==> src/rtl/vga_scanout.sv <==
// 640x480@60 VGA scanout: pixel-rate timing, framebuffer address generation,
// 16-entry palette lookup and registered RGB/sync outputs.
module vga_scanout #(
    parameter int CLK_DIV   = 4,
    parameter int SCALE     = 2,
    parameter int FB_WIDTH  = 320,
    parameter int H_VISIBLE = 640,
    parameter int H_FRONT   = 16,
    parameter int H_SYNC    = 96,
    parameter int H_BACK    = 48,
    parameter int V_VISIBLE = 480,
    parameter int V_FRONT   = 10,
    parameter int V_SYNC    = 2,
    parameter int V_BACK    = 33
) (
    input  logic        clock,
    input  logic        reset,
    output logic [18:0] addr_vga,
    input  logic [3:0]  data_vga,
    input  logic        pal_wr_en,
    input  logic [3:0]  pal_wr_idx,
    input  logic [11:0] pal_wr_rgb,
    output logic [3:0]  vga_r,
    output logic [3:0]  vga_g,
    output logic [3:0]  vga_b,
    output logic        hsync,
    output logic        vsync,
    output logic        frame_start
);
    localparam int H_TOTAL  = H_VISIBLE + H_FRONT + H_SYNC + H_BACK;
    localparam int V_TOTAL  = V_VISIBLE + V_FRONT + V_SYNC + V_BACK;
    localparam int HS_START = H_VISIBLE + H_FRONT;
    localparam int HS_END   = HS_START + H_SYNC;
    localparam int VS_START = V_VISIBLE + V_FRONT;
    localparam int VS_END   = VS_START + V_SYNC;
    localparam int HW       = $clog2(H_TOTAL);
    localparam int VW       = $clog2(V_TOTAL);
    localparam int DW       = $clog2(CLK_DIV);

    logic [DW-1:0] div_q, div_d;
    logic [HW-1:0] h_q, h_d, hx_q, hx_d;
    logic [VW-1:0] v_q, v_d;
    logic [1:0]    hsub_q, hsub_d, vsub_q, vsub_d;
    logic [18:0]   row_q, row_d, addr_q, addr_d;
    logic [11:0]   rgb_q, rgb_d;
    logic          hs_q, hs_d, vs_q, vs_d, fs_q, fs_d;
    logic [11:0]   pal_q [16];
    logic          tick, vis_cur, vis_nxt;

    assign tick    = (int'(div_q) == CLK_DIV - 1);
    // vis_cur: pixel whose address is currently registered (output stage);
    // vis_nxt: pixel the counters move to on this tick (address stage).
    assign vis_cur = (int'(h_q) < H_VISIBLE) && (int'(v_q) < V_VISIBLE);
    assign vis_nxt = (int'(h_d) < H_VISIBLE) && (int'(v_d) < V_VISIBLE);

    always_comb begin
        div_d  = tick ? '0 : div_q + 1'b1;
        h_d    = h_q;
        hx_d   = hx_q;
        hsub_d = hsub_q;
        v_d    = v_q;
        vsub_d = vsub_q;
        row_d  = row_q;
        if (tick) begin
            if (int'(h_q) == H_TOTAL - 1) begin
                h_d    = '0;
                hx_d   = '0;
                hsub_d = '0;
                if (int'(v_q) == V_TOTAL - 1) begin
                    v_d    = '0;
                    vsub_d = '0;
                    row_d  = '0;
                end else begin
                    v_d = v_q + 1'b1;
                    // Row base advances by one framebuffer row every SCALE lines.
                    if (int'(vsub_q) == SCALE - 1) begin
                        vsub_d = '0;
                        row_d  = row_q + 19'(FB_WIDTH);
                    end else begin
                        vsub_d = vsub_q + 1'b1;
                    end
                end
            end else begin
                h_d = h_q + 1'b1;
                if (int'(hsub_q) == SCALE - 1) begin
                    hsub_d = '0;
                    hx_d   = hx_q + 1'b1;
                end else begin
                    hsub_d = hsub_q + 1'b1;
                end
            end
        end
    end

    always_comb begin
        addr_d = addr_q;
        rgb_d  = rgb_q;
        hs_d   = hs_q;
        vs_d   = vs_q;
        fs_d   = 1'b0;
        if (tick) begin
            addr_d = vis_nxt ? row_d + 19'(hx_d) : '0;
            // data_vga belongs to the pixel addressed on the previous tick.
            rgb_d  = vis_cur ? pal_q[data_vga] : '0;
            hs_d   = !((int'(h_q) >= HS_START) && (int'(h_q) < HS_END));
            vs_d   = !((int'(v_q) >= VS_START) && (int'(v_q) < VS_END));
            fs_d   = vs_q && !vs_d;
        end
    end

    always_ff @(posedge clock or posedge reset) begin
        if (reset) begin
            div_q  <= '0;
            h_q    <= '0;
            hx_q   <= '0;
            hsub_q <= '0;
            v_q    <= '0;
            vsub_q <= '0;
            row_q  <= '0;
            addr_q <= '0;
            rgb_q  <= '0;
            hs_q   <= 1'b1;
            vs_q   <= 1'b1;
            fs_q   <= 1'b0;
        end else begin
            div_q  <= div_d;
            h_q    <= h_d;
            hx_q   <= hx_d;
            hsub_q <= hsub_d;
            v_q    <= v_d;
            vsub_q <= vsub_d;
            row_q  <= row_d;
            addr_q <= addr_d;
            rgb_q  <= rgb_d;
            hs_q   <= hs_d;
            vs_q   <= vs_d;
            fs_q   <= fs_d;
        end
    end

    always_ff @(posedge clock or posedge reset) begin
        if (reset) begin
            for (int i = 0; i < 16; i++) pal_q[i] <= {4'(i), 4'(i), 4'(i)};
        end else if (pal_wr_en) begin
            pal_q[pal_wr_idx] <= pal_wr_rgb;
        end
    end

    assign addr_vga    = addr_q;
    assign vga_r       = rgb_q[11:8];
    assign vga_g       = rgb_q[7:4];
    assign vga_b       = rgb_q[3:0];
    assign hsync       = hs_q;
    assign vsync       = vs_q;
    assign frame_start = fs_q;

endmodule

==> config.mk <==
export PLATFORM = ihp-sg13g2
export DESIGN_NAME = vga_scanout
export DESIGN_NICKNAME = d
export VERILOG_FILES = /design/src/rtl/vga_scanout.sv
export SDC_FILE = /design/constraint.sdc
export NUM_CORES = 1
export LEC_CHECK = 0
export CAP_MARGIN = 15
export CORE_MARGIN = 20
export CORE_UTILIZATION = 60
export DETAILED_ROUTE_END_ITERATION = 16
export DONT_BUFFER_PORTS = 1
export PLACE_DENSITY_LB_ADDON = 0.12
export SYNTH_ARGS = -nofsm -noshare
export SYNTH_HDL_FRONTEND = slang
export SYNTH_SLANG_ARGS = --single-unit
==> constraint.sdc <==
create_clock -name clock -period 7.45 [get_ports clock]
set_input_delay 0.745 -clock clock [delete_from_list [all_inputs] [get_ports clock]]
set_output_delay 0.745 -clock clock [all_outputs]
set_load 0.01 [all_outputs]
Word level (Yosys, flattened, before mapping)
Index checks and enable logic that the tools add are counted.
{"block": "word_totals", "reg_bits": 281, "elab_cells": 89}
{"block": "op_classes", "add_sub_neg": 8, "magnitude_cmp": 11, "n_eq_ne": 5, "mux": 26, "n_bitwise": 2, "reduce_logical": 9}
{"op": "$bwmux 192", "n": 1}
{"op": "$mux 19", "n": 5}
{"op": "$mux 10", "n": 8}
{"op": "$bmux 12 s4", "n": 1}
{"op": "$demux 12 s4", "n": 1}
{"op": "$mux 12", "n": 4}
{"op": "$add 10x1->10 const B", "n": 3}
{"op": "$lt 10x10->1 const B", "n": 3}
{"op": "$lt 10x9->1 const B", "n": 3}
{"op": "$add 19x10->19", "n": 1}
{"op": "$add 19x9->19 const B", "n": 1}
{"op": "$eq 10x10->1 const B", "n": 1}
{"op": "$eq 10x9->1 const B", "n": 1}
{"op": "$ge 10x10->1 const B", "n": 1}
{"op": "$ge 10x9->1 const B", "n": 1}
{"op": "$ge 5x5->1 const B", "n": 2}
{"op": "$mux 2", "n": 5}
{"op": "$not 4->5", "n": 2}
{"op": "$add 2x1->2 const B", "n": 3}
{"op": "$logic_and 1x1->1", "n": 6}
{"op": "$lt 5x1->1 const B", "n": 1}
{"op": "$eq 2x2->1 const B", "n": 2}
{"op": "$eq 2x1->1 const B", "n": 1}
{"op": "$logic_not 1->1", "n": 2}
{"op": "other kinds (2)", "n": 2}

Depth between registers and ports, before layout
Gate-level depths: netlist of the first run.
{"block": "logic_depth", "ltp_word": 7, "ltp_mapped": 14, "depth_no_buf": 11}

Worst setup path before layout of the first run
Ideal clock, no wire load.
{"block": "synth_path", "path_type": "input-to-reg", "start": "in data_vga[1]", "end": "reg rgb_q[0]", "setup_time_ns": 0.128, "t_arrival_ns": 1.916, "required_time_ns": 7.322, "path_slack_ns": 5.405, "stages": 5, "path_buffers": 2, "path_cell_list": "buf_1 > buf_1 > mux4_1 > mux4_1 > o21ai_1"}
{"block": "synth_via", "elab_chain_cells": 5}
{"element": "start, declared", "line_no": "19", "source": "input logic [3:0] data_vga,"}
{"element": "$not 4->5 (implied by the code)", "line_no": "104", "source": "rgb_d = vis_cur ? pal_q[data_vga] : '0;"}
{"element": "$bmux 12 s4", "line_no": "104"}
{"element": "$mux 12 (implied by the code) (2 in series)", "line_no": "104"}
{"element": "$mux 12", "line_no": "104"}
{"element": "end signal, assigned", "line_no": "134", "source": "rgb_q <= rgb_d;"}
{"element": "end, declared", "line_no": "45", "source": "logic [11:0] rgb_q, rgb_d;"}
Every way passes these cells. The select of a mux whose other input is x is not followed.
A chain may end at the register's enable or synchronous reset.

Worst setup path after layout of the first run
{"block": "layout_path", "start": "reg div_q[0]", "end": "reg addr_q[13], in the netlist addr_vga[13]"}
{"block": "layout_via", "elab_chain_cells": 5, "elab_cells_between_ends": 10, "classes_between": "add/sub (1); order compare (2); eq/ne (1); mux (5); reduce/logical (1)"}
{"element": "start, declared", "line_no": "40", "source": "logic [DW-1:0] div_q, div_d;"}
{"element": "start signal, assigned", "line_no": "126", "source": "div_q <= div_d;"}
{"element": "$eq 2x1->1", "line_no": "50", "source": "assign tick = (int'(div_q) == CLK_DIV - 1);"}
{"element": "$mux 10", "line_no": "64", "source": "if (tick) begin"}
{"element": "named net v_d[5]", "line_no": "42", "source": "logic [VW-1:0] v_q, v_d;"}
{"element": "$lt 10x9->1", "line_no": "54", "source": "assign vis_nxt = (int'(h_d) < H_VISIBLE) && (int'(v_d) < V_VISIBLE);"}
{"element": "$logic_and 1x1->1", "line_no": "54"}
{"element": "$mux 19", "line_no": "102", "source": "addr_d = vis_nxt ? row_d + 19'(hx_d) : '0;"}
{"element": "end signal, assigned", "line_no": "133", "source": "addr_q <= addr_d;"}
{"element": "end, declared", "line_no": "44", "source": "logic [18:0] row_q, row_d, addr_q, addr_d;"}
The timed path passes the listed nets, and every way through them passes these cells.

==> results of run 1 <==
[where the power goes]
part           switching (µW)  internal, µW
combinational             113           154
clock                     443           885
sequential               84.9          2340
total                     641          3380
[per-stage QoR]
step / power, µW / cells / area [µm²] / utilization
3_3_place_gp: 2700 / 1303 / 25100 / 0.609
5_1_grt: 4130 / 1354 / 27100 / 0.660
6_report: 4030 / 1354 / 27100 / 0.660
2_1_floorplan: 2680 / 1333 / 25500 / -
4_1_cts: 4030 / 1354 / 27100 / 0.660
3_5_place_dp: 2710 / 1303 / 25100 / 0.609
[per-layer routing]
layer	global-route usage	part of all wire
Metal5	0	0
Metal4	0	0.015
Metal3	0.154	0.46
Metal2	0.232	0.52
[worst min-delay path, stage by stage, from the launching register on]
cell and delay (ns):
dfrbpq_1 0.17, nand2_1 0.03, o21ai_1 0.04
[worst min-delay path by stage]
| stage | startpoint | to | slack (ns) |
|---|---|---|---|
| after global routing | pal_q[27] | pal_q[27] | 0.29 |
| after CTS | pal_q[63] | pal_q[63] | 0.28 |
| after detailed placement | pal_q[63] | pal_q[63] | 0.28 |
| final | pal_q[56] | pal_q[56] | 0.28 |
| after global placement | pal_q[61] | pal_q[61] | 0.27 |
| after floorplan | pal_q[100] | pal_q[100] | 0.26 |
[cell type report]
| type | instances | area [µm²] | area share |
|---|---|---|---|
| clock buffers | 50 | 2070 | 0.0763 |
| clock inverters | 1 | 5.44 | 0.000200 |
| multi-input cells | 833 | 10100 | 0.372 |
| repair buffers | 99 | 719 | 0.0265 |
| inverters | 90 | 490 | 0.0180 |
| flip-flops and latches | 281 | 13800 | 0.507 |
[registers in the layout, summed over array words and instances (netlist names)]
name / count
h_q: 10
div_q: 2
hx_q: 10
rgb_q: 12
row_q: 19
hsync: 1
addr_vga: 19
pal_q: 192
frame_start: 1
vsub_q: 2
v_q: 10
hsub_q: 2
vsync: 1
[kinds of logic (layout without fill, tap and decap cells)]
family / Yosys count / count (layout) / share of synthesized area
flip-flops: 281 / 281 / 0.541
multiplexers: 134 / 134 / 0.143
AND/OR/NAND/NOR: 415 / 415 / 0.140
AO/OA/AOI/OAI: 242 / 242 / 0.0903
buffers and inverters: 219 / 240 / 0.0626
XOR/XNOR: 42 / 42 / 0.0239
[cell usage after synthesis, types with 8 or more instances]
cell type / n / area share
nand4_1: 21 / 0.0090
a22oi_1: 9 / 0.0038
xor2_1: 13 / 0.0074
and4_1: 8 / 0.0046
inv_1: 90 / 0.019
dfrbpq_1: 281 / 0.54
nor2b_1: 11 / 0.0039
mux4_1: 60 / 0.090
nor2_1: 49 / 0.014
buf_2: 18 / 0.0064
or2_1: 13 / 0.0046
nor3_1: 15 / 0.0053
a21oi_1: 22 / 0.0078
nand2_1: 196 / 0.056
a21o_1: 12 / 0.0060
and2_1: 22 / 0.0078
or4_1: 9 / 0.0051
o21ai_1: 191 / 0.068
mux2_1: 74 / 0.053
nand3_1: 31 / 0.011
buf_1: 100 / 0.029
xnor2_1: 29 / 0.017
nand2b_1: 14 / 0.0050
==> run_results.csv, run 1 <==
group,metric,value,unit
drt,wl_metal2,22900,µm
hold_path,hold_depth,2,
clock_tree,cts_sinks,281,
clock_tree,cts_setup_buffers,0,
timing,period_minus_slack,2.70,ns
drt,dr_wl_metal4,660,µm
clock_tree,cts_inserted_buffers,45,
clock_tree,root_buffer,"buf_8",
yosys,synthesis.nets,1356,
timing,post-route-period-util,0.362,
power,vdd_ir_drop_max,0.00190,V
critical_path,worst_setup_path_start_kind,"flip-flop",
hold_path,hold_class,"flip-flop to flip-flop",
timing,slew_headroom,0.727,
drt,ant_nets,0,
critical_path,path_cells,"and4_1 -> nand4_1 -> nor4_2 -> xor2_1 -> and4_1 -> or4_1 -> buf_1 -> buf_1 -> buf_1 -> inv_1 -> a22oi_1 -> nand3_1",
floorplan,taps,0,
floorplan,start_util,0.618,
critical_path,r2r_end,"addr_vga[13]",
clock_tree,clkLatencyLatePin,0.31,ns
cells_and_area,num_antenna_cells,0,
timing,fin_skew,0.00954,ns
clock_tree,h-tree-depth,3,
drt,via_count,9576,
drt,wl_metal3,20000,µm
clock_tree,cts_tree,"done",
timing,hold_slack,0.279,ns
critical_path,cp-end-kind,"flip-flop",
critical_path,crit_slowest_cell,"nand4_1",
drt,drt_first_pass_iters,4,
timing,postLayoutSetupSlackWorst,4.75,ns
critical_path,r2r_start,"div_q[0]",
critical_path,crit_path_max_fanout,8,
clock_tree,clockBufferDepth,3,
clock_tree,cts_resized,0,
cells_and_area,final_common_cell,"dfrbpq_1",
drt,wl_per_cell,32.2,µm
floorplan,num_io_pins,57,
floorplan,core_area,41200,µm²
critical_path,ff2ff_path_depth,12,
yosys,post_synth.cell_area_avg,19.1,µm²
global_route,grt_pass1_wl,68100,µm
timing,grt_setup_unrepaired,"no",
drt,totalWireLength,43600,µm
critical_path,startpoint,"div_q[0]",
timing,worst_pin_slew,0.684,ns
global_route,overflow,0,
placement,dp_slack,4.79,ns
floorplan,placementRows,53,
yosys,synth_cells,1333,
critical_path,critPathMaxStageDelay,0.41,ns
global_route,grt_start_max_net_pins,49,
cells_and_area,nets,1373,
yosys,yosysUniqueCellTypes,36,
cells_and_area,fillCellCount,1869,
critical_path,crit_type,"flip-flop to flip-flop",
status,status,"finished, final reports clean",
power,power_density,148,nW/µm²
timing,setup_viol,0,
critical_path,path_common_cell,"buf_1",
critical_path,required,7.63,ns
floorplan,die_area,60500,µm²
critical_path,critPathCapture,"addr_vga[13]",
global_route,grt_pass1_vias,9959,
yosys,syn_area,25500,µm²
global_route,grt_usage,0.0945,
floorplan,die_w,246,µm
timing,fmax,0.370,GHz
flow_run,max_cap_violations,0,
timing,drv_slew,0,
placement,routabilityCongestion,0.512,
critical_path,r2r_slack,4.75,ns
cells_and_area,drive_gt1_frac,0.0443,
cells_and_area,mostFrequentLayoutCells,"dfrbpq_1 (281), nand2_1 (196), o21ai_1 (191), buf_1 (99), inv_1 (91)",
yosys,ys_seq_area_frac,0.541,
floorplan,die_h,246,µm
power,total_leakage_power,1.07,µW
drt,via_per_inst,7.07,
yosys,synth_top_flop_cell,"dfrbpq_1",
yosys,synth_seq_cells,281,
clock_tree,clk_pin_slew,0.03,ns
clock_tree,holdBufCountCts,0,
global_route,antenna_found_initial,0,
critical_path,crit_arrival,2.88,ns
drt,drc_errors,0,
timing,fin_setup_tns,0,ns
cells_and_area,syn2layout_area_growth,6.65,%
critical_path,cp_top_family,"simple AND/OR/NAND/NOR gates",
timing,final-hold-violation-count,0,
yosys,yosys_warnings,1,
placement,io_buffers,0,
critical_path,cp_num_buf_inv,4,
timing,drv_fanout,0,
drt,first_iter_violations,462,
placement,hpwl,31200,µm
critical_path,path_depth,12,
Note: power is estimated with default switching activity, not from simulation.
==> inputs of run 2 (changes only) <==
Clock period 7.45 ns to 2.7 ns, I/O delays scaled along.
==> run 2 against run 1 <==
- cell count grew 0.44%
- total power rose to 2.8 times the previous value
- final area up 0.21%
- sequential cell count is the same
- sequential power rose to 2.8 times the previous value
- die area unchanged
- critical path type unchanged
- largest power group unchanged
==> run_results.csv, run 2 (synthesis gave the netlist of run 1 again) <==
group,metric,value,unit
status,status,"finished, final reports clean",
critical_path,crit_path_max_fanout,8,
critical_path,r2r_end,"addr_vga[13]",
power,power_density,409,nW/µm²
cells_and_area,regMostFlops,"pal_q",
drt,totalWireLength,44700,µm
critical_path,r2r_start,"div_q[0]",
timing,fmax,0.426,GHz
hold_path,hold_class,"input port to flip-flop",
hold_path,whs_endpoint,"pal_q[161]",
hold_path,hp-start,"pal_wr_rgb[5]",
global_route,grt_pass1_vias,9766,
power,seq_power_share,0.603,
global_route,grt_start_max_net_pins,49,
power,clkPwrFrac,0.330,
power,power,11100,µW
drt,drt_first_pass_iters,5,
cells_and_area,largest_reg_flops,192,
timing,setup_viol,0,
power,p_int,9340,µW
timing,post-route-period-util,0.869,
power,switching_share,0.160,
placement,hpwl,31900,µm
drt,via_count,9631,
critical_path,r2r_slack,0.35,ns
critical_path,crit_type,"flip-flop to flip-flop",
critical_path,crit_arrival,2.52,ns
timing,worst_pin_slew,0.692,ns
global_route,grt_pass1_wl,68700,µm
flow_run,max_cap_violations,0,
drt,wl_per_cell,32.9,µm
clock_tree,clk_pin_slew,0.03,ns
floorplan,num_io_pins,57,
global_route,grt_usage,0.0957,
clock_tree,cts_inserted_buffers,45,
floorplan,core_area,41200,µm²
cells_and_area,syn2layout_area_growth,6.87,%
global_route,antenna_found_initial,0,
timing,fin_skew,0.00631,ns
cells_and_area,final_common_cell,"dfrbpq_1",
floorplan,placementRows,53,
cells_and_area,fillCellCount,1861,
critical_path,cp-end-kind,"flip-flop",
cells_and_area,nets,1379,
clock_tree,root_buffer,"buf_8",
critical_path,worst_setup_path_start_kind,"flip-flop",
critical_path,required,2.88,ns
clock_tree,cts_tree,"done",
clock_tree,clkLatencyLatePin,0.30,ns
power,p_sw,1780,µW
floorplan,die_h,246,µm
drt,first_iter_violations,555,
floorplan,die_w,246,µm
cells_and_area,mostFrequentLayoutCells,"dfrbpq_1 (281), nand2_1 (196), o21ai_1 (191), buf_1 (101), inv_1 (90)",
floorplan,die_area,60500,µm²
clock_tree,holdBufCountCts,0,
timing,drv_fanout,0,
critical_path,ff2ff_path_depth,12,
placement,io_buffers,0,
clock_tree,h-tree-depth,3,
placement,routabilityCongestion,0.510,
floorplan,start_util,0.618,
drt,ant_nets,0,
timing,final-hold-violation-count,0,
timing,drv_slew,0,
cells_and_area,num_antenna_cells,0,
cells_and_area,drive_gt1_frac,0.0478,
drt,via_per_inst,7.08,
timing,period_minus_slack,2.35,ns
power,p_comb_frac,0.067,
timing,slew_headroom,0.724,
clock_tree,cts_sinks,281,
power,vdd_ir_drop_max,0.00911,V
clock_tree,cts_resized,0,
power,total_leakage_power,1.06,µW
timing,fin_setup_tns,0,ns
clock_tree,cts_setup_buffers,0,
hold_path,hold_depth,1,
timing,grt_setup_unrepaired,"no",
floorplan,taps,0,
global_route,overflow,0,
clock_tree,clockBufferDepth,3,
drt,drc_errors,0,
run 2: cell count changes in the layout (fill, tap and decap cells not counted):
cell,delta
buf_1,+2
inv_4,+1
buf_2,+4
inv_1,-1
run 2: worst max path at each step:
stage,from,endpoint,slack (ns),cells past startpoint
6_report,div_q[0],addr_vga[13],0.35,12
5_1_grt,div_q[0],addr_vga[13],0.19,12
4_1_cts,div_q[0],addr_vga[14],0.37,11
3_5_place_dp,div_q[0],addr_vga[14],0.39,11
3_3_place_gp,div_q[0],addr_vga[13],0.46,11
2_1_floorplan,hx_q[3],addr_vga[13],0.84,13
run 2: cell type report:
cell class	count	area, µm²	area share
repair buffers	105	769	0.0283
multi-input cells	833	10100	0.371
clock inverters	1	5.44	0.000200
inverters	90	495	0.0182
flip-flops and latches	281	13800	0.506
clock buffers	50	2070	0.0762
run 2: power groups by stage:
stage | Clock (µW) | Sequential, µW | Combinational [µW]
floorplan | 0 | 6670 | 651
global placement | 0 | 6740 | 713
detailed placement | 0 | 6750 | 743
CTS | 3690 | 6710 | 748
global route | 3830 | 6750 | 824
finish | 3670 | 6700 | 745
run 2: worst max-delay path, stage by stage, from the launching register on:
cell and delay, ns:
dfrbpq_1 0.22, and2_1 0.19, nand4_1 0.35, nor2_2 0.22, buf_1 0.18, a21oi_1 0.12, a221oi_1 0.17, nand3b_1 0.12
a21o_2 0.09, and4_1 0.16, buf_1 0.18, or4_1 0.14, nand3_1 0.07
run 2: per-stage QoR:
| stage | area (µm²) | setup WS [ns] | hold WS, ns | cells | utilization |
|---|---|---|---|---|---|
| final | 27200 | 0.355 | 0.0398 | 1360 | 0.661 |
| after global routing | 27200 | 0.187 | 0.0103 | 1360 | 0.661 |
| after CTS | 27200 | 0.367 | 0.0220 | 1360 | 0.661 |
| after detailed placement | 25100 | 0.386 | 0.276 | 1309 | 0.611 |
| after global placement | 25100 | 0.458 | 0.271 | 1309 | 0.611 |
| after floorplan | 25500 | 0.844 | 0.262 | 1333 | - |
run 2: metal layers:
layer / GRT usage / vias to the layer above / wire length (µm)
Metal1: - / 4889 / -
Metal2: 0.239 / 4574 / 23700
Metal3: 0.153 / 166 / 20100
Metal4: 0 / 2 / 940
Metal5: 0 / - / 1
==> inputs of run 3 (changes only) <==
Settings changed: CORE_UTILIZATION 60 to 31.
Clock period 2.7 ns to 3 ns, I/O delays scaled along.
==> run 3 against run 2 <==
- sequential power shrank 10%
- register-to-register slack gained 0.18 ns
- critical path depth shrank 2
- global-route usage shrank 3.1 points
- sequential share of layout area shrank 0.42 points
- setup slack gained 0.18 ns
- fmax shrank 4.8%
- first-iteration DRC count shrank 28%
- core utilization shrank 32 points
- non-clock buffer count grew 5
- combinational power shrank 9.8%
- critical endpoint is now addr_vga[10]
==> run_results.csv, run 3 (synthesis gave the netlist of run 1 again) <==
group,metric,value,unit
clock_tree,cts_resized,0,
status,status,"finished, final reports clean",
drt,ant_nets,0,
clock_tree,cts_sinks,281,
cells_and_area,seq_area,13800,µm²
timing,setup_viol,0,
critical_path,crit_slowest_cell,"nand4_1",
drt,wl_per_cell,38.5,µm
global_route,antenna_found_initial,0,
placement,routabilityCongestion,0.476,
drt,first_iter_violations,398,
global_route,overflow,0,
floorplan,placementRows,75,
clock_tree,cts_inserted_buffers,45,
drt,drc_errors,0,
cells_and_area,final_util,0.338,
clock_tree,holdBufCountCts,0,
clock_tree,clockBufferDepth,3,
global_route,grt_usage,0.0643,
critical_path,cp-end-kind,"flip-flop",
critical_path,worst_setup_path_start_kind,"flip-flop",
global_route,grt_pass1_wl,78100,µm
hold_path,hold_class,"input port to flip-flop",
clock_tree,root_buffer,"buf_16",
cells_and_area,mostFrequentLayoutCells,"dfrbpq_1 (281), nand2_1 (196), o21ai_1 (191), buf_1 (106), inv_1 (90)",
placement,io_buffers,0,
critical_path,cp_num_buf_inv,1,
cells_and_area,drive_gt1_frac,0.0476,
placement,hpwl,37200,µm
critical_path,cp_top_family,"simple AND/OR/NAND/NOR gates",
timing,hold_slack,0.105,ns
timing,fmax,0.406,GHz
placement,dp_slack,0.558,ns
critical_path,path_cells,"nor2_2 -> nand4_1 -> nor2_2 -> buf_1 -> mux2_1 -> a21oi_1 -> a21o_2 -> nand4_1 -> xnor2_1 -> o21ai_1",
critical_path,crit_type,"flip-flop to flip-flop",
clock_tree,cts_tree,"done",
timing,worst_pin_slew,0.696,ns
floorplan,die_h,327,µm
timing,grt_setup_unrepaired,"no",
cells_and_area,syn2layout_area_growth,7.77,%
cells_and_area,design_area,27400,µm²
drt,totalWireLength,52600,µm
timing,drv_fanout,0,
floorplan,die_w,327,µm
power,total_leakage_power,3.52,µW
cells_and_area,final_common_cell,"dfrbpq_1",
placement,dpl-instance-area,25200,µm²
floorplan,taps,0,
drt,via_per_inst,7.02,
critical_path,required,3.14,ns
clock_tree,h-tree-depth,3,
timing,fin_skew,0.00483,ns
flow_run,max_cap_violations,0,
floorplan,die_area,107000,µm²
timing,final-hold-violation-count,0,
timing,period_minus_slack,2.46,ns
drt,via_count,9586,
cells_and_area,fillCellCount,5091,
cells_and_area,multi_input_area,10100,µm²
cells_and_area,regMostFlops,"pal_q",
timing,post-route-period-util,0.821,
clock_tree,cts_setup_buffers,0,
cells_and_area,nets,1384,
cells_and_area,num_antenna_cells,0,
power,vdd_ir_drop_max,0.00527,V
power,power_density,377,nW/µm²
critical_path,crit_path_max_fanout,8,
timing,postLayoutSetupSlackWorst,0.537,ns
critical_path,crit_arrival,2.60,ns
clock_tree,clkLatencyLatePin,0.27,ns
drt,drt_first_pass_iters,4,
floorplan,core_area,81100,µm²
critical_path,critPathMaxStageDelay,0.46,ns
clock_tree,clk_pin_slew,0.03,ns
timing,fin_setup_tns,0,ns
cells_and_area,largest_reg_flops,192,
timing,drv_slew,0,
global_route,grt_pass1_vias,10100,
timing,slew_headroom,0.722,
floorplan,start_util,0.314,
floorplan,num_io_pins,57,
global_route,grt_start_max_net_pins,49,
## run 3: per-stage QoR
step	power [µW]	std cells
floorplan	6610	1333
global placement	6750	1314
detailed placement	6760	1314
CTS	10400	1365
global route	10700	1365
finish	10300	1365
## run 3: final timing paths
path	start	endpoint	slack, ns	cells past startpoint
worst max-delay path	h_q[7]	addr_vga[10]	0.54	10
worst min-delay path	pal_wr_rgb[10]	pal_q[142]	0.11	1
worst max register to register	h_q[7]	addr_vga[10]	0.54	10
worst min register to register	pal_q[57]	pal_q[57]	0.28	2
max in group asynchronous	reset	rgb_q[2]	1.81	5
min in group asynchronous	reset	pal_q[179]	0.41	2
## run 3: cell type report
type | count | area share
clock buffer | 50 | 0.0827
clock inverter | 1 | 0.000198
inverter | 90 | 0.0179
multi-input combinational | 833 | 0.368
sequential | 281 | 0.502
timing repair buffer | 110 | 0.0294
## run 3: where the power goes
group | switching (µW) | internal (µW) | total, µW
sequential | 201 | 5820 | 6020
clock | 1210 | 2420 | 3630
combinational | 287 | 385 | 672
total | 1690 | 8630 | 10300
## run 3: layer usage
layer / routed length (µm) / share of wire / up-vias / GRT usage
Metal1: - / - / 4907 / -
Metal2: 27300 / 0.52 / 4600 / 0.152
Metal3: 24700 / 0.47 / 79 / 0.109
Metal4: 556 / 0.011 / 0 / 0
Metal5: 0 / 0 / - / 0
